### config.mk
export PLATFORM = ihp-sg13g2
export DESIGN_NAME = sv_uart_tx_arbiter_flat
export DESIGN_NICKNAME = d
export VERILOG_FILES = /design/src/rtl/sv_uart_pkg.sv /design/src/rtl/sv_uart_tx_arbiter_if.sv /design/src/rtl/sv_uart_rr_arb.sv /design/src/rtl/sv_uart_tx_arbiter.sv /design/src/flat_wrapper.sv
export SDC_FILE = /design/constraint.sdc
export NUM_CORES = 1
export LEC_CHECK = 0
export CELL_PAD_IN_SITES_DETAIL_PLACEMENT = 1
export CELL_PAD_IN_SITES_GLOBAL_PLACEMENT = 1
export CORE_ASPECT_RATIO = 0.7
export CORE_MARGIN = 22
export CORE_UTILIZATION = 47
export DETAILED_ROUTE_END_ITERATION = 12
export DONT_BUFFER_PORTS = 1
export GPL_TIMING_DRIVEN = 0
export PLACE_DENSITY_LB_ADDON = 0.1
export SYNTH_ARGS = -nofsm -noshare
export SYNTH_HDL_FRONTEND = slang
export SYNTH_SLANG_ARGS = --single-unit
### constraint.sdc
create_clock -name iclk -period 1.2 [get_ports iclk]
set_input_delay 0.12 -clock iclk [delete_from_list [all_inputs] [get_ports iclk]]
set_output_delay 0.12 -clock iclk [all_outputs]
set_load 0.01 [all_outputs]
### src/rtl/sv_uart_pkg.sv
// sv_uart_pkg
// Shared types and helpers for the UART transmit-side arbitration blocks.
//   arb_state_t       : arbiter FSM state encoding
//   SYNC_BYTE_DEFAULT : marker byte placed in the MSB of every header word
//   build_header()    : 16-bit header prefix {sync byte, source index}
package sv_uart_pkg;

    typedef enum logic [1:0] {
        ST_IDLE = 2'd0,
        ST_ARB  = 2'd1,
        ST_HDR  = 2'd2,
        ST_DATA = 2'd3
    } arb_state_t;

    localparam logic [7:0] SYNC_BYTE_DEFAULT = 8'hA5;

    // Upper 16 bits of a header word; the caller zero-fills the remainder.
    function automatic logic [15:0] build_header(input logic [7:0] sync_byte,
                                                 input logic [7:0] idx);
        return {sync_byte, idx};
    endfunction

endpackage

### src/rtl/sv_uart_tx_arbiter_if.sv
// sv_uart_tx_arbiter_if
// Bundles the requester-side and engine-side AXI-stream signals of the
// transmit arbiter.
//   s_axis_* : NUM_REQ packed requester streams (requester i at [i*DATA_WIDTH +: DATA_WIDTH])
//   m_axis_* : single merged stream towards the UART engine
// Modports: master = the arbiter, slave = requesters plus engine.
interface sv_uart_tx_arbiter_if #(
    parameter int DATA_WIDTH = 24,
    parameter int NUM_REQ    = 4
);
    logic [NUM_REQ*DATA_WIDTH-1:0] s_axis_tdata;
    logic [NUM_REQ-1:0]            s_axis_tvalid;
    logic [NUM_REQ-1:0]            s_axis_tlast;
    logic [NUM_REQ-1:0]            s_axis_tready;
    logic [DATA_WIDTH-1:0]         m_axis_tdata;
    logic                          m_axis_tvalid;
    logic                          m_axis_tready;

    modport master (
        input  s_axis_tdata, s_axis_tvalid, s_axis_tlast, m_axis_tready,
        output s_axis_tready, m_axis_tdata, m_axis_tvalid
    );

    modport slave (
        output s_axis_tdata, s_axis_tvalid, s_axis_tlast, m_axis_tready,
        input  s_axis_tready, m_axis_tdata, m_axis_tvalid
    );
endinterface

### src/rtl/sv_uart_rr_arb.sv
// sv_uart_rr_arb
// Combinational round-robin picker: the first set bit of req found when
// scanning ptr, ptr+1, ... modulo NUM_REQ.
//   req   : request vector
//   ptr   : index with highest priority this round
//   gnt   : one-hot winner (0 when nothing requested)
//   idx   : binary index of the winner
//   valid : some request was found
module sv_uart_rr_arb #(
    parameter int NUM_REQ = 4
) (
    input  logic [NUM_REQ-1:0]         req,
    input  logic [$clog2(NUM_REQ)-1:0] ptr,
    output logic [NUM_REQ-1:0]         gnt,
    output logic [$clog2(NUM_REQ)-1:0] idx,
    output logic                       valid
);
    localparam int IDX_W = $clog2(NUM_REQ);

    // Rotating scan; modulo done by compare-and-subtract so any NUM_REQ works.
    always_comb begin
        int  sum;
        int  pos;
        logic hit;
        gnt   = '0;
        idx   = '0;
        valid = 1'b0;
        for (int i = 0; i < NUM_REQ; i++) begin
            sum      = int'(ptr) + i;
            pos      = (sum >= NUM_REQ) ? (sum - NUM_REQ) : sum;
            hit      = !valid && req[pos];
            gnt[pos] = gnt[pos] | hit;
            idx      = hit ? IDX_W'(pos) : idx;
            valid    = valid | hit;
        end
    end
endmodule

### src/rtl/sv_uart_tx_arbiter.sv
// sv_uart_tx_arbiter
// Packet-granular round-robin arbiter sharing one UART transmit engine
// between NUM_REQ AXI-stream sources; optionally prefixes each grant with a
// header word {SYNC_BYTE, source index, zeros}.
//   iclk, irst : clock, asynchronous active-high reset
//   bus        : requester and engine streams (master modport)
//   ogrant     : one-hot current grant, 0 when idle
//   obusy      : FSM is outside IDLE
module sv_uart_tx_arbiter
    import sv_uart_pkg::*;
#(
    parameter int         DATA_WIDTH = 24,
    parameter int         NUM_REQ    = 4,
    parameter int         MAX_BURST  = 16,
    parameter int         HEADER_EN  = 1,
    parameter logic [7:0] SYNC_BYTE  = SYNC_BYTE_DEFAULT
) (
    input  logic                      iclk,
    input  logic                      irst,
    sv_uart_tx_arbiter_if.master      bus,
    output logic [NUM_REQ-1:0]        ogrant,
    output logic                      obusy
);
    localparam int IDX_W = $clog2(NUM_REQ);
    localparam int CNT_W = $clog2(MAX_BURST + 1);

    arb_state_t            state_r;
    logic [IDX_W-1:0]      rr_ptr_r;
    logic [NUM_REQ-1:0]    grant_r;
    logic [IDX_W-1:0]      grant_idx_r;
    logic [CNT_W-1:0]      burst_cnt_r;
    logic [DATA_WIDTH-1:0] hdr_data_r;

    logic [NUM_REQ-1:0]    arb_gnt_s;
    logic [IDX_W-1:0]      arb_idx_s;
    logic                  arb_valid_s;
    logic [DATA_WIDTH-1:0] header_word_s;
    logic                  sel_valid_s;
    logic                  data_hs_s;
    logic                  grant_end_s;

    sv_uart_rr_arb #(.NUM_REQ(NUM_REQ)) u_rr_arb (
        .req   (bus.s_axis_tvalid),
        .ptr   (rr_ptr_r),
        .gnt   (arb_gnt_s),
        .idx   (arb_idx_s),
        .valid (arb_valid_s)
    );

    // Header for the requester about to be granted, captured in ARB.
    always_comb begin
        header_word_s = '0;
        header_word_s[DATA_WIDTH-1 -: 16] = build_header(SYNC_BYTE, 8'(arb_idx_s));
    end

    assign sel_valid_s = bus.s_axis_tvalid[grant_idx_r];
    assign data_hs_s   = (state_r == ST_DATA) && sel_valid_s && bus.m_axis_tready;
    // Grant closes on end of packet or on the word that fills the burst.
    assign grant_end_s = bus.s_axis_tlast[grant_idx_r] ||
                         (burst_cnt_r == CNT_W'(MAX_BURST - 1));

    // Arbiter FSM with grant, pointer and burst bookkeeping.
    always_ff @(posedge iclk or posedge irst) begin
        if (irst) begin
            state_r     <= ST_IDLE;
            rr_ptr_r    <= '0;
            grant_r     <= '0;
            grant_idx_r <= '0;
            burst_cnt_r <= '0;
            hdr_data_r  <= '0;
        end else begin
            case (state_r)
                ST_IDLE: begin
                    state_r <= (|bus.s_axis_tvalid) ? ST_ARB : ST_IDLE;
                end
                ST_ARB: begin
                    if (arb_valid_s) begin
                        grant_r     <= arb_gnt_s;
                        grant_idx_r <= arb_idx_s;
                        hdr_data_r  <= header_word_s;
                        burst_cnt_r <= '0;
                        state_r     <= (HEADER_EN != 0) ? ST_HDR : ST_DATA;
                    end else begin
                        state_r <= ST_IDLE;
                    end
                end
                ST_HDR: begin
                    state_r <= bus.m_axis_tready ? ST_DATA : ST_HDR;
                end
                ST_DATA: begin
                    if (data_hs_s) begin
                        if (grant_end_s) begin
                            rr_ptr_r    <= (grant_idx_r == IDX_W'(NUM_REQ - 1)) ?
                                           '0 : grant_idx_r + IDX_W'(1);
                            burst_cnt_r <= '0;
                            grant_r     <= '0;
                            state_r     <= ST_IDLE;
                        end else begin
                            burst_cnt_r <= burst_cnt_r + CNT_W'(1);
                        end
                    end else begin
                        state_r <= ST_DATA;
                    end
                end
                default: begin
                    state_r <= ST_IDLE;
                end
            endcase
        end
    end

    // Engine-side mux: held header in HDR, granted requester passed through in DATA.
    always_comb begin
        bus.m_axis_tvalid = 1'b0;
        bus.m_axis_tdata  = '0;
        bus.s_axis_tready = '0;
        case (state_r)
            ST_HDR: begin
                bus.m_axis_tvalid = 1'b1;
                bus.m_axis_tdata  = hdr_data_r;
            end
            ST_DATA: begin
                bus.m_axis_tvalid = sel_valid_s;
                bus.m_axis_tdata  = bus.s_axis_tdata[int'(grant_idx_r)*DATA_WIDTH +: DATA_WIDTH];
                bus.s_axis_tready = grant_r & {NUM_REQ{bus.m_axis_tready}};
            end
            default: begin
                bus.m_axis_tvalid = 1'b0;
            end
        endcase
    end

    assign ogrant = grant_r;
    assign obusy  = (state_r != ST_IDLE);

endmodule

### src/flat_wrapper.sv
// flat-port wrapper written by rule: the top's interface ports become plain ports
module sv_uart_tx_arbiter_flat import sv_uart_pkg::*;
#(
    parameter int         DATA_WIDTH = 24,
    parameter int         NUM_REQ    = 4,
    parameter int         MAX_BURST  = 16,
    parameter int         HEADER_EN  = 1,
    parameter logic [7:0] SYNC_BYTE  = SYNC_BYTE_DEFAULT
)
  (iclk, irst, ogrant, obusy, bus_s_axis_tdata, bus_s_axis_tvalid, bus_s_axis_tlast, bus_m_axis_tready, bus_s_axis_tready, bus_m_axis_tdata, bus_m_axis_tvalid);
  sv_uart_tx_arbiter_if #(.DATA_WIDTH(DATA_WIDTH), .NUM_REQ(NUM_REQ)) bus_i ();
  input  logic iclk;
  input  logic irst;
  output logic [NUM_REQ-1:0] ogrant;
  output logic obusy;
  input wire logic [$bits(bus_i.s_axis_tdata)-1:0] bus_s_axis_tdata;
  input wire logic [$bits(bus_i.s_axis_tvalid)-1:0] bus_s_axis_tvalid;
  input wire logic [$bits(bus_i.s_axis_tlast)-1:0] bus_s_axis_tlast;
  input wire logic [$bits(bus_i.m_axis_tready)-1:0] bus_m_axis_tready;
  output wire logic [$bits(bus_i.s_axis_tready)-1:0] bus_s_axis_tready;
  output wire logic [$bits(bus_i.m_axis_tdata)-1:0] bus_m_axis_tdata;
  output wire logic [$bits(bus_i.m_axis_tvalid)-1:0] bus_m_axis_tvalid;
  assign bus_i.s_axis_tdata = bus_s_axis_tdata;
  assign bus_i.s_axis_tvalid = bus_s_axis_tvalid;
  assign bus_i.s_axis_tlast = bus_s_axis_tlast;
  assign bus_i.m_axis_tready = bus_m_axis_tready;
  assign bus_s_axis_tready = bus_i.s_axis_tready;
  assign bus_m_axis_tdata = bus_i.m_axis_tdata;
  assign bus_m_axis_tvalid = bus_i.m_axis_tvalid;
  sv_uart_tx_arbiter #(.DATA_WIDTH(DATA_WIDTH), .NUM_REQ(NUM_REQ), .MAX_BURST(MAX_BURST), .HEADER_EN(HEADER_EN), .SYNC_BYTE(SYNC_BYTE)) u_core (.iclk(iclk), .irst(irst), .bus(bus_i), .ogrant(ogrant), .obusy(obusy));
endmodule
==> results.cfg, run 1 <==
[floorplanning]
n_tap_cell = 0
initial_core_util_pct = 50.1
num_rows = 17
die-area_um2 = 15900
die_h_um = 112
core_um2 = 6230
ioPinCount = 141
die_w_um = 141

[sta]
rsz0062_at_grt = yes
drv_fanout = 0
setup_viol = 0
skew_ps = 4.50
fin_ws_ps = 19.5
finalHoldViolations = 0
slew_headroom_pct = 90.4
fmax_mhz = 847
final-max-slew-violation-count = 0
worst_slew_pin_slew_ps = 240
layout_min_cycle_time_ps = 1180
period_share_pct = 98.4

[drt]
ant_nets = 0
dr_wl_metal4_um = 305
routed_wl_um = 10700
vias = 1688
wl_metal3_um = 4230
wl_metal2_um = 6180
remaining_drc_errors = 0
route.detailed.wl_per_inst_um = 50.0
dr.first_iter.drc_count = 69
first_pass_iters = 4
viasPerCell = 7.89

[yosys]
ys_ff_latch = 16
yosysUniqueCellTypes = 28
yosys_warnings = 1
synth_top_area_cell = mux4_1
synth_nets = 292
syn_inst = 185
syn_area_um2 = 3120
ys_seq_area_share_pct = 25.1
postSynthAreaPerCell_um2 = 16.9
synth_top_area_share_pct = 29.3
synthTopCellsByArea = mux4_1 (29%), dfrbpq_1 (25%), nor2b_1 (6.7%)

[run_status]
outcome = complete, no violations

[worst_setup_path]
crit_chain = buf_16, buf_16, buf_16, buf_16, mux4_1, nor2b_2
critPathBufInv = 4
critPathKind = reg2out
worstPathMaxFanout = 8
cp-end-kind = output port
crit_path_start_kind = flop
critical-path-top-delay-family = buffers and inverters
slowest_delay_ps = 220
crit_arrival_ps = 1060
crit_top_cell = buf_16
critPathRequiredTime_ps = 1080
critPathSlowestCell = dfrbpq_2

[finish]
final_common_cell = mux4_1
fillerInstances = 397
finish.utilization_pct = 59.6
final_cell_mix = mux4_1 (24), buf_1 (17), o21ai_1 (15)
diodes = 0
nNetsFinal = 323
area_growth_pct = 19.1
drive_above_1_share_pct = 25.2

[pwr]
comb_power_share_pct = 68.1
sw_frac_of_total_pct = 35.5
p_seq_share_pct = 25.3
p_sw_mw = 1.53
power.total_mw = 4.32
p_per_area_nw_per_um2 = 1160
ir_worst_vdd_mv = 10.8
clockPowerShare_pct = 6.5
intPower_mw = 2.79
p_leak_nw = 164

[clock_network]
cts_buffers = 5
path_clk_slew_ps = 40
htree_num_levels = 2
clk_path_buf_depth = 2
cts.sinks = 16
clk_latency_ps = 190
cts_tree = done
cts_hold_buf = 0
cts-root-buf = buf_4

[placement]
gp_congestion = 0.631
port_buffers = 0
dp_hpwl_um = 8700
dp_slack_ps = -349

[global_route]
grt_pass1_vias = 1744
overflow = 0
antenna_found_initial = 0
grt_max_degree = 11
grt_pass1_wl_um = 14500
grt_usage_pct = 8.68

[flow_run]
cap_violations = 0

[min_path]
hp-class = in2reg
## per-layer routing
metal   vias to the layer above  part of all wire (%)  track usage [%]
Metal5                        -                     0                0
Metal4                        0                   2.8                0
Metal3                       38                    39             12.2
Metal2                      873                    58             24.0
Metal1                      777                     -                -
## flip-flops by register name, indices dropped and copies added, names as in the netlist
signal and flops:
u_core.hdr_data_r 2, u_core.grant_idx_r 1, u_core.burst_cnt_r 5, u_core.rr_ptr_r 2, u_core.state_r 2, u_core.ogrant 4
## cell type report
class / count / area (um^2) / area share, %
Clock buffer: 5 / 72.6 / 1.95
Inverter: 12 / 67.1 / 1.81
Buffer: 10 / 238 / 6.40
Multi-Input combinational cell: 144 / 2200 / 59.2
Sequential cell: 16 / 791 / 21.3
Timing Repair Buffer: 27 / 348 / 9.38
## final timing paths
check | to | slack, ps | depth (start not counted) | startpoint
max | bus_m_axis_tdata[20] | 20 | 6 | u_core.grant_idx_r[0]$_DFFE_PP0P_
min | u_core.ogrant[3]$_DFFE_PP0P_ | 50 | 2 | bus_s_axis_tvalid[3]
max reg2reg | u_core.burst_cnt_r[1]$_DFFE_PP0P_ | 60 | 6 | u_core.grant_idx_r[0]$_DFFE_PP0P_
min reg2reg | u_core.burst_cnt_r[4]$_DFFE_PP0P_ | 280 | 1 | u_core.burst_cnt_r[4]$_DFFE_PP0P_
max in group asynchronous | u_core.ogrant[0]$_DFFE_PP0P_ | 530 | 3 | irst
min in group asynchronous | u_core.ogrant[3]$_DFFE_PP0P_ | 90 | 1 | irst
## timing repair
action | in CTS | in global routing
pin swaps | 0 | 2
setup endpoints to repair | 30 | 32
resized for setup | 44 | 22
setup buffers | 8 | 6
## power by group through the flow
stage	clock network (mW)	logic, mW	registers (mW)
floorplan	0	1.89	1.03
finish	0.281	2.94	1.09
global route	0.310	3.13	1.11
global placement	0	2.17	1.06
detailed placement	0	2.32	1.07
CTS	0.285	2.79	1.06
## metrics by stage
stage	instance area (um^2)	std cells	hold WS [ps]	setup TNS (ps)
after floorplan	3120	185	226	0
after global placement	3120	185	243	0
after detailed placement	3200	196	247	-4140
after CTS	3600	209	52.7	-18.7
after global routing	3720	214	54.0	-149
final	3720	214	50.2	0
## logic make-up (layout without fill, tap and decap cells)
logic type,after synthesis,in the layout,share of synthesized area [%]
flops,16,16,25.1
buf+inv,25,54,7.09
compound gates,38,38,12.5
xor+xnor,1,1,0.465
mux,30,30,32.8
simple gates,75,75,22.0
## Yosys cell counts, drive strengths merged
library cell,count
mux4,24
nor2b,23
dfrbpq,16
o21ai,15
a21oi,14
buf,13
inv,12
nor2,11
nand2b,10
nand2,7
and2,6
mux2,6
nor3,6
nand3b,5
a21o,4
a221oi,3
a22oi,2
and3,2
nand3,2
nand4,1
nor4,1
or4,1
xor2,1
No activity file was read; power rests on OpenSTA's default activity.
==> inputs of run 2 (changes only) <==
--- a/config.mk
+++ b/config.mk
@@ -5,11 +5,12 @@
 export SDC_FILE = /design/constraint.sdc
 export NUM_CORES = 1
 export LEC_CHECK = 0
+export ABC_AREA = 1
 export CELL_PAD_IN_SITES_DETAIL_PLACEMENT = 1
 export CELL_PAD_IN_SITES_GLOBAL_PLACEMENT = 1
 export CORE_ASPECT_RATIO = 0.7
 export CORE_MARGIN = 22
-export CORE_UTILIZATION = 47
+export CORE_UTILIZATION = 44
 export DETAILED_ROUTE_END_ITERATION = 12
 export DONT_BUFFER_PORTS = 1
 export GPL_TIMING_DRIVEN = 0
==> results.cfg, run 2 <==
[floorplanning]
initial_core_util_pct = 45.0
num_rows = 20
n_tap_cell = 0
ioPinCount = 141
die-area_um2 = 18700
die_h_um = 121
die_w_um = 154
core_um2 = 8310

[yosys]
syn_inst = 369
synth_top_area_cell = dfrbpq_1
yosys_warnings = 1
synthTopCellsByArea = dfrbpq_1 (21%), a21oi_1 (14%), nand2_1 (10%)
syn_area_um2 = 3740
netlist_top_cells_count = a21oi_1 (58), nand2_1 (53), inv_1 (46)
synth_nets = 476
yosysUniqueCellTypes = 24
synth_ff_type = dfrbpq_1
ys_ff_latch = 16
postSynthAreaPerCell_um2 = 10.1
synth_top_area_share_pct = 20.9
yosysMostFrequentCell = a21oi_1
ys_seq_area_share_pct = 20.9

[placement]
placed_cells = 391
dp_slack_ps = -142
gp_congestion = 0.631
port_buffers = 0
dp_hpwl_um = 11000

[worst_setup_path]
cp-startpoint = u_core.grant_idx_r[0]$_DFFE_PP0P_
r2r-start = u_core.grant_idx_r[0]$_DFFE_PP0P_
crit_path_start_kind = flop
critical-path-top-delay-family = compound AO/OA/AOI/OAI gates
slowest_delay_ps = 310
crit_chain = buf_8, buf_16, buf_8, buf_8, nand2_2, a21oi_2, a221oi_1
r2r_end = u_core.burst_cnt_r[1]$_DFFE_PP0P_
cp-end-kind = output port
critPathSlowestCell = a221oi_1
r2r.worst_path.cells = 10
crit_arrival_ps = 1100
critPathKind = reg2out
crit_top_cell = buf_8
endpoint = bus_m_axis_tdata[8]
reg2reg_slack_ps = -10
critPathRequiredTime_ps = 1080
crit_cells = 7
critPathBufInv = 4
worstPathMaxFanout = 8

[sta]
fmax_mhz = 818
period_share_pct = 102
slew_headroom_pct = 86.6
layout_min_cycle_time_ps = 1220
fin_ws_ps = -22.9
finalHoldViolations = 0
setup_viol = 3
skew_ps = 1.04
whs_ps = 95.6
final-max-slew-violation-count = 0
worst_slew_pin_slew_ps = 337
drv_fanout = 0
rsz0062_at_grt = yes

[global_route]
grt_usage_pct = 9.35
overflow = 0
grt_max_degree = 9
antenna_found_initial = 0
grt_pass1_wl_um = 19200
grt_pass1_vias = 2617

[finish]
diodes = 0
drive_above_1_share_pct = 23.7
multi_input_area_um2 = 2630
regArea_um2 = 793
top_register = u_core.burst_cnt_r
final_cell_mix = inv_1 (45), nand2_1 (44), nand2b_1 (41)
nNetsFinal = 527
area_growth_pct = 30.0
final_common_cell = inv_1
largest_register_ffs = 5
fillerInstances = 647
fin_cells = 418

[drt]
vias = 2665
dr.first_iter.drc_count = 139
first_pass_iters = 4
remaining_drc_errors = 0
routed_wl_um = 14400
route.detailed.wl_per_inst_um = 34.4
ant_nets = 0
viasPerCell = 6.38

[run_status]
outcome = complete, but fails checks
failed_checks = setup timing

[clock_network]
htree_num_levels = 2
clk_path_buf_depth = 2
cts_hold_buf = 0
cts_buffers = 5
clk_latency_ps = 180
cts_tree = done
cts.sinks = 16
path_clk_slew_ps = 40
cts-root-buf = buf_4

[flow_run]
cap_violations = 0

[pwr]
p_leak_nw = 200
p_per_area_nw_per_um2 = 1200
ir_worst_vdd_mv = 38.7
power.total_mw = 5.81

[min_path]
hp-class = in2async
==> run 2: cell count changes after synthesis, moves of 5 or more <==
cell,previous run,this run
nand2b_1,9,41
nand3b_1,5,0
o21ai_1,15,40
inv_1,12,46
nor2_1,11,20
buf_1,4,16
nand3_1,2,36
nand2_2,0,8
and2_1,6,0
nor2b_1,23,8
a21oi_1,12,58
mux4_1,24,0
nand2_1,7,53
mux2_1,6,0
==> run 2: worst min path at each step <==
| stage | start | to | slack [ps] |
|---|---|---|---|
| after CTS | irst | u_core.state_r[1]$_DFFE_PP0P_ | 100 |
| final | irst | u_core.state_r[1]$_DFFE_PP0P_ | 100 |
| after global placement | u_core.burst_cnt_r[4]$_DFFE_PP0P_ | u_core.burst_cnt_r[4]$_DFFE_PP0P_ | 260 |
| after detailed placement | u_core.burst_cnt_r[4]$_DFFE_PP0P_ | u_core.burst_cnt_r[4]$_DFFE_PP0P_ | 270 |
| after floorplan | u_core.burst_cnt_r[4]$_DFFE_PP0P_ | u_core.burst_cnt_r[4]$_DFFE_PP0P_ | 250 |
| after global routing | irst | u_core.state_r[1]$_DFFE_PP0P_ | 100 |
==> run 2: stage by stage <==
stage          utilization, %  cell area, um^2  setup TNS (ps)
2_1_floorplan               -             3740               0
3_3_place_gp             45.0             3740               0
3_5_place_dp             47.0             3900           -2930
4_1_cts                  52.2             4340           -49.7
5_1_grt                  58.5             4860            -694
6_report                 58.5             4860           -47.4
==> run 2: layout make-up <==
cell class	count	share of cell area, %
inverter	51	6.08
clock buffer	5	1.49
sequential	16	16.3
timing repair buffer	44	13.9
buffer	21	8.09
multi-input combinational	281	54.1
==> run 2: what timing repair did <==
item                       4_1_cts  5_1_grt
resized for setup               77       44
setup buffers                    1       21
pin swaps                       15       20
setup endpoints to repair       36       30
==> run 2: cells by family (layout without fill, tap and decap cells) <==
| logic type | after synthesis | in the layout | share of synthesized area, % |
|---|---|---|---|
| and+or+nand+nor | 177 | 177 | 40.1 |
| AOI/OAI and AO/OA | 102 | 102 | 25.1 |
| buffers and inverters | 72 | 121 | 13.1 |
| DFF | 16 | 16 | 20.9 |
| xor gates and xnor gates | 2 | 2 | 0.776 |
==> run 2: power by group <==
| part | total [mW] | switching (mW) | internal, mW |
|---|---|---|---|
| Clock | 0.277 | 0.125 | 0.153 |
| Sequential | 1.12 | 0.116 | 1.00 |
| Combinational | 4.42 | 2.45 | 1.97 |
==> run 2: routing by layer <==
metal / part of all wire [%] / routed length, um / track usage (%)
Metal2: 53 / 7660 / 22.8
Metal3: 45 / 6440 / 15.5
Metal4: 1.8 / 257 / 0.154
Metal5: 0.097 / 14 / 0
